[config.mk]
export PLATFORM = asap7
export DESIGN_NAME = sifh_zoom_histogrammer
export DESIGN_NICKNAME = d
export VERILOG_FILES = /design/src/rtl/sifh_zoom_histogrammer.sv
export SDC_FILE = /design/constraint.sdc
export NUM_CORES = 1
export LEC_CHECK = 0
export BUFFER_PORTS_ARGS = -buffer_cell BUFx2_ASAP7_75t_R
export CAP_MARGIN = 20
export CORE_MARGIN = 3
export CORE_UTILIZATION = 63
export CORNER = TC
export CTS_CLUSTER_DIAMETER = 40
export DETAILED_ROUTE_END_ITERATION = 10
export PLACE_DENSITY = 0.8
export SYNTH_ARGS = -nofsm -noshare
export SYNTH_HDL_FRONTEND = slang
export SYNTH_SLANG_ARGS = --single-unit
[constraint.sdc]
# times in ps, capacitances in fF
create_clock -name clk -period 1160 [get_ports clk]
set_input_delay 116 -clock clk [delete_from_list [all_inputs] [get_ports clk]]
set_output_delay 116 -clock clk [all_outputs]
set_load 2 [all_outputs]
[src/rtl/sifh_zoom_histogrammer.sv]
// sifh_zoom_histogrammer: multi-pass coarse-to-fine SiFH histogram builder
// with per-pixel peak detection. Each pass histograms NB bits of timestamp
// resolution inside the window chosen by the previous pass.
// Optional feature macro: SIFH_PEAK_COUNT_EN adds the peak_cnt output.
module sifh_zoom_histogrammer #(
  parameter int NP             = 12,
  parameter int NB             = 4,
  parameter int PASSES         = 3,
  parameter int PIXELS         = 4,
  parameter int DATA_PER_PIXEL = 4,
  parameter int ACQ_NUM        = 8,
  parameter int CNT_W          = 8
) (
  input  logic                                           clk,
  input  logic                                           res,
  input  logic                                           in_valid,
  output logic                                           in_ready,
  input  logic [NP-1:0]                                  data,
  output logic [((PASSES > 1) ? $clog2(PASSES) : 1)-1:0] pass_idx,
  output logic [NP*PIXELS-1:0]                           result,
  output logic [PIXELS-1:0]                              result_mask,
  output logic                                           result_valid
`ifdef SIFH_PEAK_COUNT_EN
  ,
  output logic [CNT_W*PIXELS-1:0]                        peak_cnt
`endif
);

  localparam int PW    = (PASSES > 1) ? $clog2(PASSES) : 1;
  localparam int BINS  = 2 ** NB;
  localparam int WORDS = PIXELS * BINS;
  localparam int AW    = (WORDS > 1) ? $clog2(WORDS) : 1;
  localparam int XW    = (PIXELS > 1) ? $clog2(PIXELS) : 1;
  localparam int DW    = (DATA_PER_PIXEL > 1) ? $clog2(DATA_PER_PIXEL) : 1;
  localparam int QW    = (ACQ_NUM > 1) ? $clog2(ACQ_NUM) : 1;
  localparam logic [CNT_W-1:0] CNT_MAX = '1;

  typedef enum logic [1:0] {S_RUN, S_DRAIN, S_UPDATE, S_OUT} state_t;

  state_t                r_state;
  logic [PW-1:0]         r_pass;
  logic [DW-1:0]         r_in_cnt;
  logic [XW-1:0]         r_pix;
  logic [QW-1:0]         r_acq;
  logic                  r_in_ready;
  logic                  r_result_valid;
  logic [NP*PIXELS-1:0]  r_result;
  logic [PIXELS-1:0]     r_result_mask;
  logic [PIXELS-1:0]     r_mask;
  logic [NP-1:0]         r_lo [PIXELS];

  logic [CNT_W-1:0]      r_hist [WORDS];
  logic [WORDS-1:0]      r_bvalid;

  logic                  r_pk_valid;
  logic [XW-1:0]         r_pk_pix;
  logic [NB-1:0]         r_pk_bin;
  logic [CNT_W-1:0]      r_pk_cnt;
  logic [CNT_W-1:0]      r_max [PIXELS];
  logic [NB-1:0]         r_peak [PIXELS];

  logic                  w_accept;
  logic                  w_last_in;
  logic                  w_last_pix;
  logic                  w_last_acq;
  logic                  w_pass_done;
  logic                  w_last_pass;
  logic [NP-1:0]         w_lo_cur;
  logic [NP-1:0]         w_off;
  logic [31:0]           w_win_sh;
  logic [31:0]           w_bin_sh;
  logic                  w_in_win;
  logic [NB-1:0]         w_bin;
  logic [AW-1:0]         w_addr;
  logic [CNT_W-1:0]      w_old_cnt;
  logic [CNT_W-1:0]      w_new_cnt;
  logic [NP-1:0]         w_lo_new [PIXELS];
  logic [PIXELS-1:0]     w_mask_new;
  logic [PIXELS-1:0]     w_has_peak;
  logic [NP*PIXELS-1:0]  w_result_new;

  assign in_ready     = r_in_ready;
  assign pass_idx     = r_pass;
  assign result       = r_result;
  assign result_mask  = r_result_mask;
  assign result_valid = r_result_valid;

  assign w_accept    = in_valid && r_in_ready;
  assign w_last_in   = (r_in_cnt == DW'(DATA_PER_PIXEL - 1));
  assign w_last_pix  = (r_pix == XW'(PIXELS - 1));
  assign w_last_acq  = (r_acq == QW'(ACQ_NUM - 1));
  assign w_pass_done = w_accept && w_last_in && w_last_pix && w_last_acq;
  assign w_last_pass = (r_pass == PW'(PASSES - 1));

  // Window test and bin index for the incoming sample of the current pixel.
  // Window width shrinks by NB bits per pass; pass 0 covers the full range.
  assign w_lo_cur = r_lo[r_pix];
  assign w_off    = data - w_lo_cur;
  assign w_win_sh = 32'(NP) - 32'(r_pass) * 32'(NB);
  assign w_bin_sh = 32'(NP) - (32'(r_pass) + 32'd1) * 32'(NB);
  assign w_in_win = (data >= w_lo_cur) && (({1'b0, w_off} >> w_win_sh) == '0);
  assign w_bin    = NB'(w_off >> w_bin_sh);
  assign w_addr   = AW'(32'(r_pix) * 32'(BINS) + 32'(w_bin));

  // The array read is combinational, so an accept hitting the same word on
  // the very next cycle already sees the previous increment: no bypass path
  // is needed to avoid losing counts.
  assign w_old_cnt = r_bvalid[w_addr] ? r_hist[w_addr] : '0;
  assign w_new_cnt = (w_old_cnt == CNT_MAX) ? CNT_MAX : w_old_cnt + CNT_W'(1);

  // Per-pixel window refinement and final result computed for UPDATE.
  for (genvar gi = 0; gi < PIXELS; gi++) begin : g_pix
    assign w_has_peak[gi] = (r_max[gi] != '0);
    assign w_lo_new[gi]   = w_has_peak[gi] ? r_lo[gi] + (NP'(r_peak[gi]) << w_bin_sh) : r_lo[gi];
    assign w_mask_new[gi] = r_mask[gi] & w_has_peak[gi];
    assign w_result_new[gi*NP +: NP] = w_mask_new[gi] ? w_lo_new[gi] : '0;
  end

  // Histogram read-modify-write: saturated count lands on the accept edge.
  always_ff @(posedge clk) begin
    if (w_accept && w_in_win) begin
      r_hist[w_addr] <= w_new_cnt;
    end
  end

  // Per-word valid bits stand in for clearing the whole histogram each pass.
  always_ff @(posedge clk) begin
    if (!res || r_state == S_UPDATE) begin
      r_bvalid <= '0;
    end else if (w_accept && w_in_win) begin
      r_bvalid[w_addr] <= 1'b1;
    end
  end

  // Capture the freshly written count so peak tracking runs one cycle later.
  always_ff @(posedge clk) begin
    if (!res) begin
      r_pk_valid <= 1'b0;
      r_pk_pix   <= '0;
      r_pk_bin   <= '0;
      r_pk_cnt   <= '0;
    end else begin
      r_pk_valid <= w_accept && w_in_win;
      r_pk_pix   <= r_pix;
      r_pk_bin   <= w_bin;
      r_pk_cnt   <= w_new_cnt;
    end
  end

  // Peak tracker: strictly-greater update keeps the bin that got there first.
  always_ff @(posedge clk) begin
    if (!res || r_state == S_UPDATE) begin
      for (int p = 0; p < PIXELS; p++) begin
        r_max[p]  <= '0;
        r_peak[p] <= '0;
      end
    end else if (r_pk_valid && (r_pk_cnt > r_max[r_pk_pix])) begin
      r_max[r_pk_pix]  <= r_pk_cnt;
      r_peak[r_pk_pix] <= r_pk_bin;
    end
  end

`ifdef SIFH_PEAK_COUNT_EN
  logic [CNT_W*PIXELS-1:0] r_peak_cnt;
  logic [CNT_W*PIXELS-1:0] w_max_flat;

  for (genvar gi = 0; gi < PIXELS; gi++) begin : g_max_flat
    assign w_max_flat[gi*CNT_W +: CNT_W] = r_max[gi];
  end

  assign peak_cnt = r_peak_cnt;

  // Last-pass maxima, latched alongside the result.
  always_ff @(posedge clk) begin
    if (!res) begin
      r_peak_cnt <= '0;
    end else if (r_state == S_UPDATE && w_last_pass) begin
      r_peak_cnt <= w_max_flat;
    end
  end
`endif

  // Frame sequencer: sample counters, pass stepping, window update and output.
  always_ff @(posedge clk) begin
    if (!res) begin
      r_state        <= S_RUN;
      r_pass         <= '0;
      r_in_cnt       <= '0;
      r_pix          <= '0;
      r_acq          <= '0;
      r_in_ready     <= 1'b1;
      r_result_valid <= 1'b0;
      r_result       <= '0;
      r_result_mask  <= '0;
      r_mask         <= '1;
      for (int p = 0; p < PIXELS; p++) begin
        r_lo[p] <= '0;
      end
    end else begin
      r_result_valid <= 1'b0;
      case (r_state)
        S_RUN: begin
          if (w_accept) begin
            if (w_last_in) begin
              r_in_cnt <= '0;
              if (w_last_pix) begin
                r_pix <= '0;
                r_acq <= w_last_acq ? '0 : r_acq + QW'(1);
              end else begin
                r_pix <= r_pix + XW'(1);
              end
            end else begin
              r_in_cnt <= r_in_cnt + DW'(1);
            end
            if (w_pass_done) begin
              r_state    <= S_DRAIN;
              r_in_ready <= 1'b0;
            end
          end
        end
        S_DRAIN: begin
          r_state <= S_UPDATE;
        end
        S_UPDATE: begin
          for (int p = 0; p < PIXELS; p++) begin
            r_lo[p] <= w_lo_new[p];
          end
          r_mask <= w_mask_new;
          if (w_last_pass) begin
            r_result       <= w_result_new;
            r_result_mask  <= w_mask_new;
            r_result_valid <= 1'b1;
            r_state        <= S_OUT;
          end else begin
            r_pass     <= r_pass + PW'(1);
            r_in_ready <= 1'b1;
            r_state    <= S_RUN;
          end
        end
        S_OUT: begin
          r_pass     <= '0;
          r_mask     <= '1;
          r_in_ready <= 1'b1;
          r_state    <= S_RUN;
          for (int p = 0; p < PIXELS; p++) begin
            r_lo[p] <= '0;
          end
        end
        default: begin
          r_state    <= S_RUN;
          r_in_ready <= 1'b1;
        end
      endcase
    end
  end

endmodule

Yosys cells after proc, flatten, opt, wreduce, memory -nomap -nowiden

Memory sizes are Yosys's and may differ from the RTL's. A register that Yosys moved wholly into a read port is not among the register bits.
Index checks and enable logic that the tools add are counted.

Register bits after elaboration: 148
Bits in latches: 0
RAM bits: 608
Memory bits (read-only): 0
Bits of input ports: 15
Output and inout bits: 56
Memories kept: 4

Add/subtract/negate cells: 14
Multiply operators: 0
Div/mod/pow operators: 0
Magnitude comparators: 4
Equality and inequality tests: 11
Shifts and indexed selects: 6
Multiplexer cells: 60
Bitwise logic cells: 13
Reductions and logical operators: 28

Memory list:

| memory | words | width | read ports | clocked after Yosys merged registers in | write ports | RTL line | source |
|---|---|---|---|---|---|---|---|
| r_hist | 64    | 8     | 1          | 0                                       | 1           | 52       | `logic [CNT_W-1:0] r_hist [WORDS];` |
| r_lo   | 4     | 12    | 5          | 1                                       | 4           | 50       | `logic [NP-1:0] r_lo [PIXELS];` |
| r_max  | 4     | 8     | 5          | 1                                       | 4           | 59       | `logic [CNT_W-1:0] r_max [PIXELS];` |
| r_peak | 4     | 4     | 4          | 0                                       | 4           | 60       | `logic [NB-1:0] r_peak [PIXELS];` |

Operators with widths:

| operator            | number |
|---|---|
| $mux 12             | 16 |
| $shl 4x32->12       | 4 |
| $or 64x64->64       | 1 |
| $add 12x12->12      | 4 |
| $reduce_bool 8->1   | 4 |
| $shr 12x32->13      | 1 |
| $shr 12x32->4       | 1 |
| $mux 8              | 3 |
| $mux 1              | 22 |
| $mux 2              | 11 |
| $logic_not 13->1    | 1 |
| $ge 12x12->1        | 1 |
| $sub 12x12->12      | 1 |
| $eq 2x2->1 const B  | 5 |
| $reduce_and 2->1    | 5 |
| $add 8x1->8 const B | 1 |
| $eq 8x8->1 const B  | 1 |
| $gt 8x8->1          | 1 |
| $logic_and 1x1->1   | 8 |
| $or 1x1->1          | 8 |
| $pmux 2 s4          | 1 |
| $pmux 4 s2          | 1 |
| $reduce_and 4->1    | 2 |
| $reduce_or 8->1     | 1 |
| 25 further kinds    | 32 |

Depth between registers and ports, before layout

Gate-level depths: netlist of run 1.

Depth in word-level cells: 9
Gate-level depth with buffers: 29
Mapped depth without buffers: 23

Worst setup path before layout of run 1

OpenSTA, ideal clock, no wires.

Path type: reg2reg
Start point: register (tool-made name)
End point: memory r_hist[16][1]
Arrival time: 834.9 ps
Required time: 1,141.5 ps
Setup slack: 306.6 ps
Stages on the path, launching flop included: 27
Path through: DFFHQNx1 -> INVx2 -> BUFx2 -> OA211x2 -> OAI21x1 -> INVx2 -> FAx1 -> AND2x2 -> AO22x1 -> OA31x2 -> AO31x2 -> AND5x1 -> AOI211x1 -> BUFx3 -> AND2x4 -> BUFx3 -> OR4x1 -> OA211x2 -> OA211x2 -> OA211x2 -> NAND3x1 -> AND3x1 -> BUFx6f -> AO32x1 -> BUFx6f -> BUFx12f -> OA21x2

RTL lines:

| element          | RTL line |
|---|---|
| end: declaration | 52 |

==> summary.md, run 1 <==
| Metric | Value |
|---|---|
| Layout net count | `around 4.1k` |
| Die X | `~36 um` |
| Routed Antenna Nets | `0` |
| Synthesized net count | `between 4k and 5k` |
| Final Cycle Share | `a little over nine tenths` |
| Pint | `~0.0015 W` |
| IO Pins | `just over 70` |
| Cell variety after synth | `52` |
| CP required | `about 1200 ps` |
| Slew headroom | `a little under a quarter` |
| Switch Pwr | `approximately 0.00058 W` |
| Synth Warn # | `1` |
| CTS root buffer | `BUFx8` |
| Clock slew at reported path FFs | `17 ps` |
| Gr ovfl total | `0` |
| Slew @ Worst Pin | `around 240 ps` |
| Sequential fraction of the synthesis area | `between 30% and 40%` |
| Synthesized area per cell | `0.1344 um^2` |
| Final Hold Viols | `0` |
| Most frequent cells in the layout | `DFFHQNx1, NAND2x1, OA21x2` |
| Total power | `between 0.002 and 0.0025 W` |
| CP endpoint kind | `flop` |
| Clock Power Share | `roughly 30%` |
| CTS tree | `built` |
| Leak Pwr | `between 500 and 600 nW` |
| Status | `finished clean` |
| PostCTS Resize Cnt | `0` |
| Sequential Power Share | `between 40% and 50%` |
| Post-Place Cells | `between 4k and 5k` |
| Synth-to-Final Area Change | `1.036%` |
| Design Area, Final | `579.9 um^2` |
| Worst vdd ir | `between 0.002 and 0.0025 V` |
| I/O Buffers | `70` |
| Power per cell area | `roughly 3600 mW/mm^2` |
| Total GRT Usage | `12.74%` |
| Startpoint types | `flop` |
| Initial Util | `64.13%` |
| DR vias | `around 41k` |
| Critical path class | `flop to flop` |
| Crit path largest cell delay | `about 100 ps` |
| Post-CTS Setup Bufs | `0` |
| Commonest non-fill, non-tap cell in the layout | `DFFHQNx1` |
| Clock sink count | `roughly 760` |
| Die footprint | `between 0.001 and 0.0015 mm^2` |
| Drc violations | `0` |
| RSZ-0062 raised after global routing | `false` |
| Post-DP Area | `561.1 um^2` |
| Row Count | `110` |
| CP arrival | `1184 ps` |
| Tmin final | `1102 ps` |
| Critical-path cell list | `NAND2x1 -> OA211x2 -> AO21x1 -> FAx1 -> OR2x2 -> OA221x2 -> OA31x2 -> AND3x1 -> AO221x1 -> OR3x1 -> BUFx6f -> AND2x2 -> AO221x1 -> OA211x2 -> OA33x2 -> AND3x1 -> AOI211x1 -> AND3x1 -> AO211x2 -> BUFx10 -> OA21x2` |
| Fill cell count | `between 4k and 5k` |
| Core Area | `894.9 um^2` |
| Combinational Power Share | `a little under a quarter` |
| Total CTS buffers | `slightly above 40` |
| Max H-tree Level | `2` |
| Drt total wl | `roughly 15000 um` |
| Main synth FF type | `DFFHQNx1` |
| N_diodes | `0` |
| #FFs+latches synth | `between 700 and 800` |
| Setup TNS Final | `0 ps` |
| Worst Hold Class | `flop to flop` |
| Layout cell share with drive strength beyond 1 | `roughly 36%` |
| Die Span Y | `about 36 um` |
| Sw Ratio | `about 28%` |
| Fin. max-slew vios | `0` |
| Final core utilization | `between 60 and 70%` |
| Max_cap viols | `0` |
| Mapped cell area | `574.0 um^2` |
| Post-route insts no fill | `about 4.4k` |
| Critical-path top delay cell | `DFFHQNx2` |
| Drt pass-1 iters | `4` |
| Number of global-route vias before repair | `34.66k` |
| Max FO, Critical Path | `58` |
| Cells after Synth | `4270` |
| FFs w/ async S/R, synth | `0%` |
| Largest net degree at the start of global routing | `slightly above 80` |
| Largest delay share family, worst path | `compound AO/OA/AOI/OAI gates` |
| Final setup vio count | `0` |
| Longest Clk Path Bufs | `3` |
| CP Buf/Inv Count | `2` |
| Worst skew pair latency | `between 100 and 150 ps` |
| Via-to-Cell Ratio | `approximately 9.2` |
| Hold Buf Count CTS | `0` |
| GPL Wtd Cong | `0.6163` |
| Most used cell, CP | `AND3x1` |
| Clock Skews | `roughly 13 ps` |
| Max Fclk | `907.7 MHz` |
| DP HPWL | `approximately 9700 um` |
| Global-route wire length before repair | `21150 um` |
| Initial drt markers | `1012` |
| Routed len/inst | `between 3 and 4 um` |
-- power by group through the flow --
| stage | clock network (W) | registers, W | logic, W |
|---|---|---|---|
| 2_1_floorplan | 0 | 0.000998 | 0.000447 |
| 3_3_place_gp | 0 | 0.00101 | 0.000464 |
| 3_5_place_dp | 0 | 0.00101 | 0.000467 |
| 4_1_cts | 0.000600 | 0.000984 | 0.000469 |
| 5_1_grt | 0.000621 | 0.000986 | 0.000490 |
| 6_report | 0.000602 | 0.000984 | 0.000477 |
-- routing by layer --
metal  track usage [%]  wire length, um
M2               30.77             5041
M3               24.98             6787
M4               4.179             2387
M5               1.938              332
M6                   0                6
M7                   0                0
-- worst reg2reg max path: cells and delay by family, from the launching register on --
kind,cells,stage delay (ps)
AOI/OAI and AO/OA,11,476
DFF,1,100
buffers and inverters,2,103
adders and majority gates,1,44
and+or+nand+nor,7,360
-- stage by stage --
stage / setup slack (ps) / hold WS [ps]
floorplan: 306.6 / 51.30
global placement: 127.0 / 52.81
detailed placement: 112.6 / 52.92
CTS: 105.9 / 53.22
global route: 59.00 / 54.31
finish: 58.33 / 53.09
-- layout make-up --
class                           instances  area (um^2)  area share (%)
Clock buffer                           72        18.27           3.150
Clock inverter                          3       0.2916         0.05028
Inverter                              198        8.733           1.506
Multi-Input combinational cell       2933        311.2           53.67
Sequential cell                       758        221.0           38.12
Tap cell                              276        8.048           1.388
Timing Repair Buffer                  142        12.28           2.117
-- kinds of logic after synthesis --
kind of cell | synth area share [%]
AOI/OAI and AO/OA | 29.66
and+or+nand+nor | 20.94
DFF | 38.51
buffers and inverters | 7.275
xor gates and xnor gates | 2.403
adders and majority gates | 1.219
-- flip-flops by register name, indices dropped and copies added (netlist names), 3 cells and up, named ones only --
signal / flops
r_acq: 3
r_bvalid: 64
r_hist: 512
r_lo: 48
r_mask: 4
r_max: 32
r_peak: 16
r_pk_bin: 4
r_pk_cnt: 8
result: 48
result_mask: 4
-- cells in the mapped netlist, drive strengths merged (12+ instances only) --
cell type | count | share of area, %
AND2 | 235 | 3.6
AND3 | 77 | 1.2
AND4 | 75 | 1.3
AO21 | 277 | 4.2
AO211 | 12 | 0.49
AO22 | 20 | 0.46
AO221 | 43 | 1.1
AO31 | 26 | 1.1
AO32 | 23 | 0.47
AOI21 | 82 | 1.7
AOI211 | 13 | 0.40
BUF | 381 | 5.8
DFFHQN | 758 | 39
FA | 15 | 0.53
INV | 198 | 1.5
MAJ | 30 | 0.69
NAND2 | 614 | 9.4
NOR2 | 40 | 0.63
OA21 | 568 | 10
OA211 | 88 | 1.8
OA22 | 74 | 1.9
OA31 | 18 | 0.69
OA33 | 21 | 0.53
OAI21 | 78 | 1.6
OAI22 | 88 | 2.2
OR2 | 59 | 0.90
OR3 | 177 | 2.7
OR4 | 43 | 0.76
XNOR2 | 78 | 2.2
-- final timing paths --
path	end	slack (ps)	depth (start not counted)	from
max	r_hist[36][3]	58	21	flop
min	r_bvalid[37]	53	1	r_bvalid[37]
max reg2reg	r_hist[36][3]	58	21	flop
min reg2reg	r_bvalid[37]	53	1	r_bvalid[37]
No activity file was read; power rests on OpenSTA's default activity.
==> run 2: changes to the inputs <==
- CORE_ASPECT_RATIO: not set -> 1.2
- CORE_MARGIN: 3 -> not set
==> run 2 against run 1 <==
  * Total power fell by 0.29%
  * Highest routed layer is now M7
  * Sequential power barely moved
  * Critical path depth fell by 2
  * Routed wire length fell by 1.3%
  * Utilization fell by 0.63 points
  * Clock power fell by 1%
  * First-iteration DRC count fell by 1.5%
  * Global-route usage rose by 3.5 points
  * Count of clock-buffer cells in the layout fell by 11
  * Combinational power rose by 1%
  * Critical endpoint is now r_hist[41][4]
  * Non-clock buffer count rose by 2
==> summary.md, run 2 (synthesis gave the netlist of run 1 again) <==
| Metric | Value |
|---|---|
| Status | `finished clean` |
| Post-CTS Setup Bufs | `0` |
| Die footprint | `between 0.001 and 0.0015 mm^2` |
| Final setup vio count | `0` |
| Drc violations | `0` |
| Max reg flops | `512` |
| Slew headroom | `approximately 20%` |
| Drt total wl | `around 14000 um` |
| Largest net degree at the start of global routing | `100` |
| Initial Util | `63.39%` |
| Critical-path top delay cell | `AO211x2` |
| Global-route wire length before repair | `about 21000 um` |
| Clock Skews | `approximately 13 ps` |
| Routed Antenna Nets | `0` |
| IO Pins | `71` |
| Worst Hold Class | `flop to flop` |
| Power per cell area | `between 3000 and 4000 mW/mm^2` |
| Core Area | `905.4 um^2` |
| Max_cap viols | `0` |
| Drt pass-1 iters | `5` |
| Initial drt markers | `approximately 1000` |
| RSZ-0062 raised after global routing | `false` |
| Final Hold Viols | `0` |
| Commonest non-fill, non-tap cell in the layout | `DFFHQNx1` |
| Hold Buf Count CTS | `0` |
| Leak Pwr | `~570 nW` |
| Hold-critical path depth | `1` |
| Longest Clk Path Bufs | `3` |
| Fill cell count | `between 4k and 5k` |
| Row Count | `roughly 120` |
| Area taken by multi-input logic gates | `a little over 300 um^2` |
| Final Cycle Share | `a little over 90%` |
| Most flops, register | `r_hist` |
| Worst vdd ir | `approximately 0.0025 V` |
| Min Hold Slack | `around 53 ps` |
| Routed len/inst | `around 3.3 um` |
| I/O Buffers | `70` |
| Max FO, Critical Path | `25` |
| Via-to-Cell Ratio | `between 9 and 10` |
| Worst skew pair latency | `~100 ps` |
| Gr ovfl total | `0` |
| CP endpoint kind | `flop` |
| Post-route insts no fill | `4411` |
| Total CTS buffers | `40` |
| Clock slew at reported path FFs | `about 22 ps` |
| Number of global-route vias before repair | `around 35k` |
| Fin. max-slew vios | `0` |
| Synth-to-Final Area Change | `1.224%` |
| Startpoint types | `flop` |
| DR vias | `between 40k and 50k` |
| R2R cell count | `19` |
| CP arrival | `~1200 ps` |
| Clock sink count | `between 700 and 800` |
| Design Area, Final | `581.0 um^2` |
| Critical path class | `flop to flop` |
| DP HPWL | `9593 um` |
| FF+latch area | `221.0 um^2` |
| Critical-path cell list | `OA211x2 -> AO21x1 -> FAx1 -> AND2x2 -> AO22x1 -> OA31x2 -> AND3x1 -> AO221x1 -> OR3x1 -> AO211x2 -> OR3x1 -> AND4x1 -> OA222x2 -> AND3x1 -> AOI211x1 -> AND3x1 -> OAI21x1 -> BUFx6f -> OA21x2` |
| Total power | `0.002057 W` |
| PostCTS Resize Cnt | `0` |
| Die Span Y | `35.06 um` |
| Max Fclk | `approximately 900 MHz` |
| Slew @ Worst Pin | `between 200 and 300 ps` |
| CTS root buffer | `BUFx8` |
| Post-Place Cells | `~4.3k` |
| Setup TNS Final | `0 ps` |
| Crit path largest cell delay | `104 ps` |
| Total GRT Usage | `between 10% and 20%` |
| N_diodes | `0` |
| GPL Wtd Cong | `around 0.67` |
| Max H-tree Level | `2` |
| Tmin final | `roughly 1100 ps` |
| Biggest regs | `r_hist (512), r_bvalid (64)` |
| Most used cell, CP | `AND3x1` |
| Most frequent cells in the layout | `DFFHQNx1, NAND2x1, OA21x2` |
| CP required | `~1200 ps` |
| Post-DP Area | `approximately 560 um^2` |
| Die X | `between 20 and 30 um` |
| Layout cell share with drive strength beyond 1 | `a little over a third` |
| Layout net count | `4105` |
| CTS tree | `built` |
## run 2: through the flow
| stage | utilization, % | worst slack (ps) |
|---|---|---|
| 4_1_cts | 64.17 | 106.0 |
| 6_report | 64.17 | 76.65 |
| 3_5_place_dp | 62.16 | 115.3 |
| 3_3_place_gp | 62.12 | 130.1 |
| 5_1_grt | 64.17 | 61.70 |
| 2_1_floorplan | - | 306.6 |
## run 2: where the power goes
group	leakage [nW]	switching [W]	internal (W)
clock	27.9	0.000282	0.000313
combinational	379	0.000249	0.000232
sequential	165	0.0000588	0.000922
## run 2: worst paths after layout
path                                    from            end  slack [ps]
worst min register to register  r_bvalid[42]   r_bvalid[42]          53
worst min-delay path            r_bvalid[42]   r_bvalid[42]          53
worst max register to register          flop  r_hist[41][4]          77
worst max-delay path                    flop  r_hist[41][4]          77
## run 2: worst max-delay path: cells and delay by family, from the launching register on
family                     cells  cell delay, ps
buffers and inverters          1              50
adders and majority gates      1              52
AOI/OAI and AO/OA             10             522
and+or+nand+nor                7             308
DFF                            1             102
## run 2: metal layers
| metal | wire length (um) | vias up | track usage (%) |
|---|---|---|---|
| M6 | 12 | 4 | 0.01814 |
| M4 | 1817 | 360 | 3.812 |
| M5 | 619 | 16 | 4.524 |
| M7 | 18 | - | 0.1709 |
| M2 | 4595 | 22380 | 35.00 |
| M3 | 7306 | 3338 | 35.18 |
| M1 | - | 14460 | - |
## run 2: area by class of cell
class                   count  share of cell area (%)
multi-input cells        2933                   53.57
flip-flops and latches    758                   38.05
repair buffers            144                   2.203
clock buffers              61                   2.906
clock inverters            11                  0.2334
inverters                 198                   1.503
well taps                 306                   1.536
==> run 3: changes to the inputs <==
- CORE_UTILIZATION: 63 -> 68
- PLACE_DENSITY: 0.8 -> 0.86
- clock period: 1160 -> 1260 ps (I/O delays scaled with it)
==> run 3 against run 2 <==
  * Fmax down 2.8%
  * Clock power down 8.2%
  * Combinational power decreased by 9.1%
  * Sequential cell count did not move
  * Cell area shrank 0.36%
  * Largest cell class unchanged
==> summary.md, run 3 (synthesis gave the netlist of run 1 again) <==
| Metric | Value |
|---|---|
| Number of global-route vias before repair | `about 35k` |
| Crit path largest cell delay | `just under 80 ps` |
| Hold Buf Count CTS | `0` |
| Initial Util | `about two thirds` |
| Tmin final | `~1100 ps` |
| Critical-path top delay cell | `OR3x1` |
| Most frequent cells in the layout | `DFFHQNx1, NAND2x1, OA21x2` |
| Startpoint types | `flop` |
| Initial drt markers | `around 1.3k` |
| Final setup vio count | `0` |
| Global-route wire length before repair | `approximately 21000 um` |
| Row Count | `approximately 120` |
| Die Span Y | `around 34 um` |
| Slew @ Worst Pin | `between 200 and 300 ps` |
| Clock sink count | `758` |
| Most used cell, CP | `BUFx3` |
| Final Hold Viols | `0` |
| Max FO, Critical Path | `36` |
| Via-to-Cell Ratio | `9.243` |
| Fill cell count | `approximately 4.2k` |
| I/O Buffers | `70` |
| Layout cell share with drive strength beyond 1 | `a little over a third` |
| Core Area | `roughly 840 um^2` |
| Worst skew pair latency | `104 ps` |
| PostCTS Resize Cnt | `0` |
| Slew headroom | `12.41%` |
| Longest Clk Path Bufs | `3` |
| CP arrival | `approximately 1200 ps` |
| Drt pass-1 iters | `4` |
| Biggest regs | `r_hist (512), r_bvalid (64)` |
| Total CTS buffers | `39` |
| R2R cell count | `24` |
| Power per cell area | `between 3000 and 4000 mW/mm^2` |
| Gr ovfl total | `0` |
| Leak Pwr | `568.0 nW` |
| Max reg flops | `about 510` |
| CTS tree | `built` |
| RSZ-0062 raised after global routing | `false` |
| Area taken by multi-input logic gates | `around 310 um^2` |
| Synth-to-Final Area Change | `0.8586%` |
| Routed M3 length | `between 7000 and 8000 um` |
| CTS root buffer | `BUFx8` |
| Most flops, register | `r_hist` |
| Setup TNS Final | `0 ps` |
| Fin. max-slew vios | `0` |
| Clock slew at reported path FFs | `roughly 19 ps` |
| Hold Startpoint | `r_bvalid[0]` |
| IO Pins | `71` |
| Layout net count | `a little over 4k` |
| Commonest non-fill, non-tap cell in the layout | `DFFHQNx1` |
| Die footprint | `~960 um^2` |
| M4 wire length | `1946 um` |
| Post-DP Area | `~560 um^2` |
| Largest net degree at the start of global routing | `66` |
| Flop-to-flop setup slack | `146 ps` |
| CP endpoint kind | `flop` |
| Critical-path cell list | `BUFx3 -> INVx2 -> OA211x2 -> AO21x1 -> FAx1 -> AND2x2 -> AO22x1 -> OA31x2 -> AND3x1 -> AO221x1 -> OR3x1 -> BUFx3 -> BUFx3 -> AO221x1 -> AO21x1 -> AND4x1 -> OA222x2 -> AND3x1 -> AOI211x1 -> AND3x1 -> BUFx3 -> OAI21x1 -> BUFx3 -> OA21x2` |
| Drc violations | `0` |
| Worst vdd ir | `0.001997 V` |
| CP required | `~1300 ps` |
| Max Fclk | `897.5 MHz` |
| Setup crit end | `r_hist[56][4]` |
| DP HPWL | `9524 um` |
| WL M2 | `between 4000 and 5000 um` |
| Status | `finished clean` |
| Max H-tree Level | `2` |
| Routed Antenna Nets | `0` |
| GPL Wtd Cong | `0.6585` |
| Die X | `~29 um` |
| FF+latch area | `221.0 um^2` |
| Clock Skews | `12.54 ps` |
| Final Cycle Share | `between 80 and 90%` |
| Total GRT Usage | `between 10% and 20%` |
| Drt total wl | `around 14000 um` |
| DR vias | `roughly 41k` |
| Design Area, Final | `roughly 580 um^2` |
| Critical path class | `flop to flop` |
| Max_cap viols | `0` |
| Post-CTS Setup Bufs | `0` |
| N_diodes | `0` |
| Min Hold Slack | `~53 ps` |
| Routed len/inst | `roughly 3.2 um` |
| Hold-critical path depth | `1` |
| RR Endpoint | `r_hist[56][4]` |
| Worst Hold Class | `flop to flop` |
==> run 3: cell types whose count changed in the layout (fill, tap and decap cells not counted) <==
cell,before,now
BUFx24,3,5
INVx13,1,0
BUFx10,13,12
INVx5,2,5
BUFx3,54,51
BUFx6f,19,9
INVx8,0,1
INVx6,1,0
BUFx16f,37,35
INVx3,6,4
==> run 3: how the worst min path moves through the flow <==
stage | endpoint | slack [ps]
5_1_grt | r_bvalid[30] | 54
4_1_cts | r_bvalid[0] | 53
3_3_place_gp | r_bvalid[44] | 53
6_report | r_bvalid[0] | 53
3_5_place_dp | r_lo[2][2] | 53
2_1_floorplan | r_bvalid[0] | 51
==> run 3: cell type report <==
| class | count | share of cell area (%) |
|---|---|---|
| multi-input combinational | 2933 | 53.77 |
| tap | 293 | 1.476 |
| clock inverter | 11 | 0.2292 |
| inverter | 198 | 1.509 |
| clock buffer | 60 | 2.922 |
| sequential | 758 | 38.19 |
| timing repair buffer | 131 | 1.914 |
==> run 3: critical path: cells and delay by family (launching register included) <==
kind / cells / cell delay (ps)
AO/OA/AOI/OAI: 11 / 421
AND/OR/NAND/NOR: 6 / 271
adder cells (fa/ha/maj): 1 / 53
flip-flops: 1 / 51
buffers and inverters: 6 / 258
==> run 3: power by group <==
group,leakage [nW],total (W),switching (W),internal [W]
combinational,375,0.000438,0.000226,0.000211
sequential,165,0.000903,0.0000549,0.000848
clock,27.9,0.000546,0.000256,0.000290
total,568,0.00189,0.000537,0.00135
==> run 3: routing by layer <==
| metal | track usage, % | up-vias |
|---|---|---|
| M1 | - | 14440 |
| M2 | 36.94 | 22030 |
| M3 | 36.90 | 3606 |
| M4 | 3.779 | 433 |
| M5 | 4.975 | 18 |
| M6 | 0 | 2 |
| M7 | 0 | - |
==> run 3: per-stage QoR <==
step           cells  util, %  power, W  worst slack [ps]
6_report        4384    69.26  0.001887             145.7
3_5_place_dp    4313    67.07  0.001356             187.6
3_3_place_gp    4312    67.05  0.001352             197.6
5_1_grt         4384    69.26  0.001916             142.2
4_1_cts         4384    69.26  0.001877             185.7
2_1_floorplan   4270        -  0.001331             406.6
